### config.mk
export PLATFORM = ihp-sg13g2
export DESIGN_NAME = stream_memory
export DESIGN_NICKNAME = d
export VERILOG_FILES = /design/src/rtl/stream_memory_pkg.sv /design/src/rtl/stream_memory_ram.sv /design/src/rtl/stream_memory.sv
export SDC_FILE = /design/constraint.sdc
export NUM_CORES = 1
export LEC_CHECK = 0
export BUFFER_PORTS_ARGS = -buffer_cell sg13g2_buf_2
export CAP_MARGIN = 20
export CORE_UTILIZATION = 60
export DETAILED_ROUTE_END_ITERATION = 10
export PLACE_DENSITY = 0.81
export SLEW_MARGIN = 20
export SYNTH_ARGS = -nofsm -noshare
export SYNTH_HDL_FRONTEND = slang
export SYNTH_SLANG_ARGS = --single-unit
### constraint.sdc
create_clock -name axis_aclk -period 1.7 [get_ports axis_aclk]
set_clock_uncertainty 0.2 [all_clocks]
set_input_delay 0.085 -clock axis_aclk [delete_from_list [all_inputs] [get_ports axis_aclk]]
set_output_delay 0.085 -clock axis_aclk [all_outputs]
set_load 0.05 [all_outputs]
### src/rtl/stream_memory_pkg.sv
// Shared types for the stream_memory packet buffer.
// Holds the controller state encoding used by the top level.
package stream_memory_pkg;

    typedef enum logic [1:0] {
        S_IDLE  = 2'd0,
        S_WRITE = 2'd1,
        S_HOLD  = 2'd2,
        S_READ  = 2'd3
    } state_t;

endpackage

### src/rtl/stream_memory_ram.sv
// Word storage for stream_memory: synchronous byte-enable write port,
// combinational read port. Contents are never cleared.
module stream_memory_ram #(
    parameter int DATA_WIDTH = 32,
    parameter int DEPTH      = 16,
    localparam int ADDR_WIDTH = $clog2(DEPTH),
    localparam int STRB_WIDTH = DATA_WIDTH / 8
) (
    input  logic                  clk,
    input  logic                  we,
    input  logic [ADDR_WIDTH-1:0] waddr,
    input  logic [DATA_WIDTH-1:0] wdata,
    input  logic [STRB_WIDTH-1:0] wstrb,
    input  logic [ADDR_WIDTH-1:0] raddr,
    output logic [DATA_WIDTH-1:0] rdata
);

    logic [DATA_WIDTH-1:0] mem [DEPTH];

    always_ff @(posedge clk) begin
        if (we) begin
            for (int b = 0; b < STRB_WIDTH; b++) begin
                if (wstrb[b]) begin
                    mem[waddr][b*8 +: 8] <= wdata[b*8 +: 8];
                end
            end
        end
    end

    assign rdata = mem[raddr];

endmodule

### src/rtl/stream_memory.sv
// Single-packet store-and-forward buffer: captures one AXI-Stream packet on
// s01, holds it, then replays it on m01 when rd_start is pulsed.
module stream_memory
    import stream_memory_pkg::*;
#(
    parameter int DATA_WIDTH = 32,
    parameter int DEPTH      = 16,
    localparam int ADDR_WIDTH = $clog2(DEPTH),
    localparam int STRB_WIDTH = DATA_WIDTH / 8
) (
    input  logic                  axis_aclk,
    input  logic                  axis_areset,
    input  logic [DATA_WIDTH-1:0] s01_axis_tdata,
    input  logic [STRB_WIDTH-1:0] s01_axis_tstrb,
    input  logic                  s01_axis_tvalid,
    input  logic                  s01_axis_tlast,
    output logic                  s01_axis_tready,
    output logic [DATA_WIDTH-1:0] m01_axis_tdata,
    output logic [STRB_WIDTH-1:0] m01_axis_tstrb,
    output logic                  m01_axis_tvalid,
    output logic                  m01_axis_tlast,
    input  logic                  m01_axis_tready,
    input  logic                  rd_start,
    output logic [ADDR_WIDTH:0]   word_count,
    output logic                  overflow
);

    localparam logic [ADDR_WIDTH:0] LAST_IDX = (ADDR_WIDTH+1)'(DEPTH - 1);
    localparam logic [ADDR_WIDTH:0] ONE      = (ADDR_WIDTH+1)'(1);

    state_t                state;
    state_t                next_state;
    logic                  wr_fire;
    logic                  rd_fire;
    logic                  rd_launch;
    logic                  wr_full;
    logic [ADDR_WIDTH:0]   rd_ptr;
    logic [ADDR_WIDTH-1:0] rd_addr;
    logic [DATA_WIDTH-1:0] rd_word;

    assign wr_fire   = s01_axis_tvalid && s01_axis_tready;
    assign rd_fire   = (state == S_READ) && m01_axis_tvalid && m01_axis_tready;
    assign rd_launch = (state == S_HOLD) && rd_start;
    assign wr_full   = (word_count == LAST_IDX);

    // rd_ptr always names the next word to present; word 0 is fetched on launch.
    assign rd_addr = (state == S_HOLD) ? '0 : rd_ptr[ADDR_WIDTH-1:0];

    stream_memory_ram #(
        .DATA_WIDTH(DATA_WIDTH),
        .DEPTH     (DEPTH)
    ) u_ram (
        .clk  (axis_aclk),
        .we   (wr_fire),
        .waddr(word_count[ADDR_WIDTH-1:0]),
        .wdata(s01_axis_tdata),
        .wstrb(s01_axis_tstrb),
        .raddr(rd_addr),
        .rdata(rd_word)
    );

    always_ff @(posedge axis_aclk) begin
        if (axis_areset) begin
            state <= S_IDLE;
        end else begin
            state <= next_state;
        end
    end

    always_comb begin
        next_state = state;
        case (state)
            S_IDLE: begin
                if (wr_fire) begin
                    next_state = s01_axis_tlast ? S_HOLD : S_WRITE;
                end
            end
            S_WRITE: begin
                if (wr_fire && (s01_axis_tlast || wr_full)) begin
                    next_state = S_HOLD;
                end
            end
            S_HOLD: begin
                if (rd_start) begin
                    next_state = S_READ;
                end
            end
            S_READ: begin
                if (rd_fire && m01_axis_tlast) begin
                    next_state = S_IDLE;
                end
            end
            default: next_state = S_IDLE;
        endcase
    end

    always_comb begin
        s01_axis_tready = (state == S_IDLE) || (state == S_WRITE);
    end

    always_ff @(posedge axis_aclk) begin
        if (axis_areset) begin
            word_count      <= '0;
            overflow        <= 1'b0;
            rd_ptr          <= '0;
            m01_axis_tvalid <= 1'b0;
            m01_axis_tlast  <= 1'b0;
            m01_axis_tdata  <= '0;
            m01_axis_tstrb  <= '0;
        end else begin
            if (wr_fire) begin
                word_count <= word_count + ONE;
                // Packet ran past the last slot without tlast: truncate it.
                if ((state == S_WRITE) && wr_full && !s01_axis_tlast) begin
                    overflow <= 1'b1;
                end
            end
            if (rd_launch) begin
                m01_axis_tvalid <= 1'b1;
                m01_axis_tdata  <= rd_word;
                m01_axis_tlast  <= (word_count == ONE);
                m01_axis_tstrb  <= '1;
                rd_ptr          <= ONE;
            end else if (rd_fire) begin
                if (m01_axis_tlast) begin
                    m01_axis_tvalid <= 1'b0;
                    m01_axis_tlast  <= 1'b0;
                    word_count      <= '0;
                end else begin
                    m01_axis_tdata <= rd_word;
                    m01_axis_tlast <= (rd_ptr == (word_count - ONE));
                    rd_ptr         <= rd_ptr + ONE;
                end
            end
        end
    end

endmodule

==> out/results.tsv <==
metric	value	unit
number of fill cells	3333	
die area	0.107	mm²
boundary pin count	87	
Worst slew margin	88.4	%
total global routing overflow	0	
Die Span Y	327	µm
HP Class	input pin to register	
number of diodes	0	
area delta synth->final	19.8	%
Fin. Hold Viols	0	
Synth cell types	36	
DR vias	20600	
Max Slew Vio Count	0	
Routed WL per cell	31.9	µm
share of layout cells above drive strength 1	11.0	%
P_leak	1870	nW
status	finished with violations	
Worst-path clk slew	0.03	ns
post-layout min period	1.66	ns
initial antenna violation count	0	
Post-Route WL	105	mm
mapped cell area	0.0513	mm²
pins over their fanout limit	1	
crit path max fanout	8	
largest net degree at the start of global routing	17	
Max clock buf depth	3	
CP max stage delay	0.26	ns
Tot GR Track Use	12.6	%
# DRC	0	
failing checks	fanout limit	
Worst VDD drop	0.0105	V
core area	0.0838	mm²
Worst EP required	1.71	ns
Setup crit start kind	register	
dpl hpwl	77.0	mm
post-synthesis cell count	2415	
vias per inst	6.28	
setup violators final	0	
WS Path Type	register to register	
crit share post-route	97.5	%
worst slew pin tran	0.291	ns
vias in the first global route	21300	
RSZ-0062 raised after global routing	true	
row cnt	76	
clock sinks	560	
final total power	0.0358	W
Tapcell Cnt	0	
number of buffers created by CTS	87	
fin nets	3318	
Buffers on Ports	86	
worst-skew pair later-pin latency	0.33	ns
Slowest-stage cell, CP	dfrbpq_1	
global-route wire length before repair	159	mm
maxcap violations	0	
Seq/Total Area, Yosys	53.5	%
GPL Wtd Cong	0.478	
crit-path cells	nor2b_1, nand2_1, nor2_1, buf_2, mux2_1	
H-tree depth	4	
Worst setup EP type	register	
worst hold slack	0.0632	ns
CTS Root Cell	buf_16	
drt first pass iters	5	
Die X	327	µm
Post-Syn Area per Cell	21.2	µm²
WP data arrival	1.66	ns
DR iter-0 viols	1190	
CTS tree	done	
Highest Clock Rate	0.603	GHz
PD cells	582	mW/mm²
Syn. warnings	1	
post-route ant nets	0	
register bit count reported by yosys	560	
Initial Utilization	61.2	%
layer usage:
layer   GRT usage [%]  up-vias  wire length, µm  share of wire (%)
Metal1              -    10200                -                  -
Metal2           31.0     9634            53200                 51
Metal3           19.5      819            44600                 43
Metal4           1.34       19             6840                6.5
Metal5              0        -              133               0.13
Yosys cell counts:
| library cell | count | area share, % |
|---|---|---|
| a21o_1 | 64 | 1.6 |
| a21oi_1 | 10 | 0.18 |
| a221oi_1 | 97 | 2.7 |
| a22oi_1 | 66 | 1.4 |
| and2_1 | 65 | 1.1 |
| and3_1 | 1 | 0.025 |
| and4_1 | 1 | 0.028 |
| buf_1 | 104 | 1.5 |
| buf_16 | 1 | 0.088 |
| buf_2 | 88 | 1.6 |
| buf_4 | 83 | 2.3 |
| buf_8 | 20 | 0.92 |
| dfrbpq_1 | 560 | 53 |
| inv_1 | 8 | 0.085 |
| inv_2 | 4 | 0.057 |
| mux2_1 | 606 | 21 |
| mux4_1 | 2 | 0.15 |
| nand2_1 | 120 | 1.7 |
| nand2_2 | 4 | 0.085 |
| nand2b_1 | 69 | 1.2 |
| nand3_1 | 38 | 0.67 |
| nand3b_1 | 64 | 1.6 |
| nand4_1 | 36 | 0.76 |
| nor2_1 | 78 | 1.1 |
| nor2_2 | 1 | 0.021 |
| nor2b_1 | 71 | 1.3 |
| nor3_1 | 4 | 0.071 |
| nor3_2 | 1 | 0.032 |
| nor4_1 | 1 | 0.021 |
| nor4_2 | 1 | 0.042 |
| o21ai_1 | 100 | 1.8 |
| or2_1 | 33 | 0.58 |
| or4_1 | 1 | 0.028 |
| tiehi | 1 | 0.014 |
| xnor2_1 | 7 | 0.20 |
| xor2_1 | 5 | 0.14 |
flip-flops by register name (all words and copies together), names as in the netlist:
register         cells
m01_axis_tvalid      1
overflow             1
state                2
u_ram.mem          512
rd_ptr               5
m01_axis_tstrb       1
m01_axis_tlast       1
m01_axis_tdata      32
word_count           5
per-stage QoR:
step	setup TNS [ns]	std cells	utilization (%)	area (µm²)	setup slack, ns
after floorplan	0	2974	-	55400	0.183
after global placement	-0.000412	3144	67.2	56300	-0.000412
after detailed placement	-0.0753	3145	67.2	56300	-0.0308
after CTS	0	3281	73.2	61300	0.00284
after global routing	-0.614	3284	73.3	61500	-0.0348
final	0	3284	73.3	61500	0.0426
worst max-delay path, delay by kind of cell (launching register included):
kind	cells	cell delay, ns
multiplexers	1	0.21
flip-flops	1	0.26
AND/OR/NAND/NOR	3	0.62
buffers and inverters	1	0.24
path summary, 6_finish.rpt:
path,depth (start not counted),from,slack (ns),end
worst max-delay path,5,word_count[2],0.04,u_ram.mem[7][14]
worst min register to register,2,overflow,0.10,overflow
worst min-delay path,4,s01_axis_tstrb[3],0.06,u_ram.mem[15][30]
worst max register to register,5,word_count[2],0.04,u_ram.mem[7][14]
cell usage in the layout, fill, tap and decap left out, types with 2 or more instances in the layout:
master	netlist	routed
or2_1	33	32
xor2_1	5	5
mux2_1	606	606
buf_1	104	225
tiehi	1	560
a21oi_1	10	10
inv_1	8	7
inv_2	4	5
o21ai_1	100	100
dfrbpq_2	0	3
buf_8	20	23
nand2_2	4	5
buf_2	88	198
dlygate4sd3_1	0	39
nor3_1	4	4
a22oi_1	66	66
nor2b_1	71	71
nand3b_1	64	64
xnor2_1	7	7
dfrbpq_1	560	557
nand2_1	120	119
a21o_1	64	64
nand2b_1	69	68
buf_4	83	24
nand4_1	36	36
nand3_1	38	38
nor2_1	78	78
buf_16	1	97
and2_1	65	65
mux4_1	2	2
a221oi_1	97	97
kinds of logic (layout without fill, tap and decap cells):
logic type                count (synthesis)  in the layout  synth area share (%)
buffers and inverters                   308            618                  6.53
and+or+nand+nor                         589            589                  10.4
xor gates and xnor gates                 12             12                 0.340
other                                     1            560                0.0141
DFF                                     560            560                  53.5
muxes                                   608            608                  21.6
AOI/OAI and AO/OA                       337            337                  7.67
power by group:
group | switching [W] | internal, W
sequential | 0.000557 | 0.0197
clock | 0.00406 | 0.00828
combinational | 0.00144 | 0.00171
total | 0.00606 | 0.0297
area by class of cell:
class                      instances  area [µm²]  area share (%)
clock buffer                      97        4400            7.16
inverter                          12        74.4           0.121
multi-input combinational       1546       20500            33.4
sequential                       560       27400            44.6
tie                              560        4060            6.61
timing repair buffer             509        4960            8.07
what timing repair did:
action | CTS | global route
endpoints found under the setup margin | 6 | 158
gates resized for setup | 3 | 29
hold buffers | 39 | 0
setup buffers | 0 | 3
pin swaps | 0 | 5
endpoints found under the hold margin | 439 | 0
(Power assumes the default switching activity.)
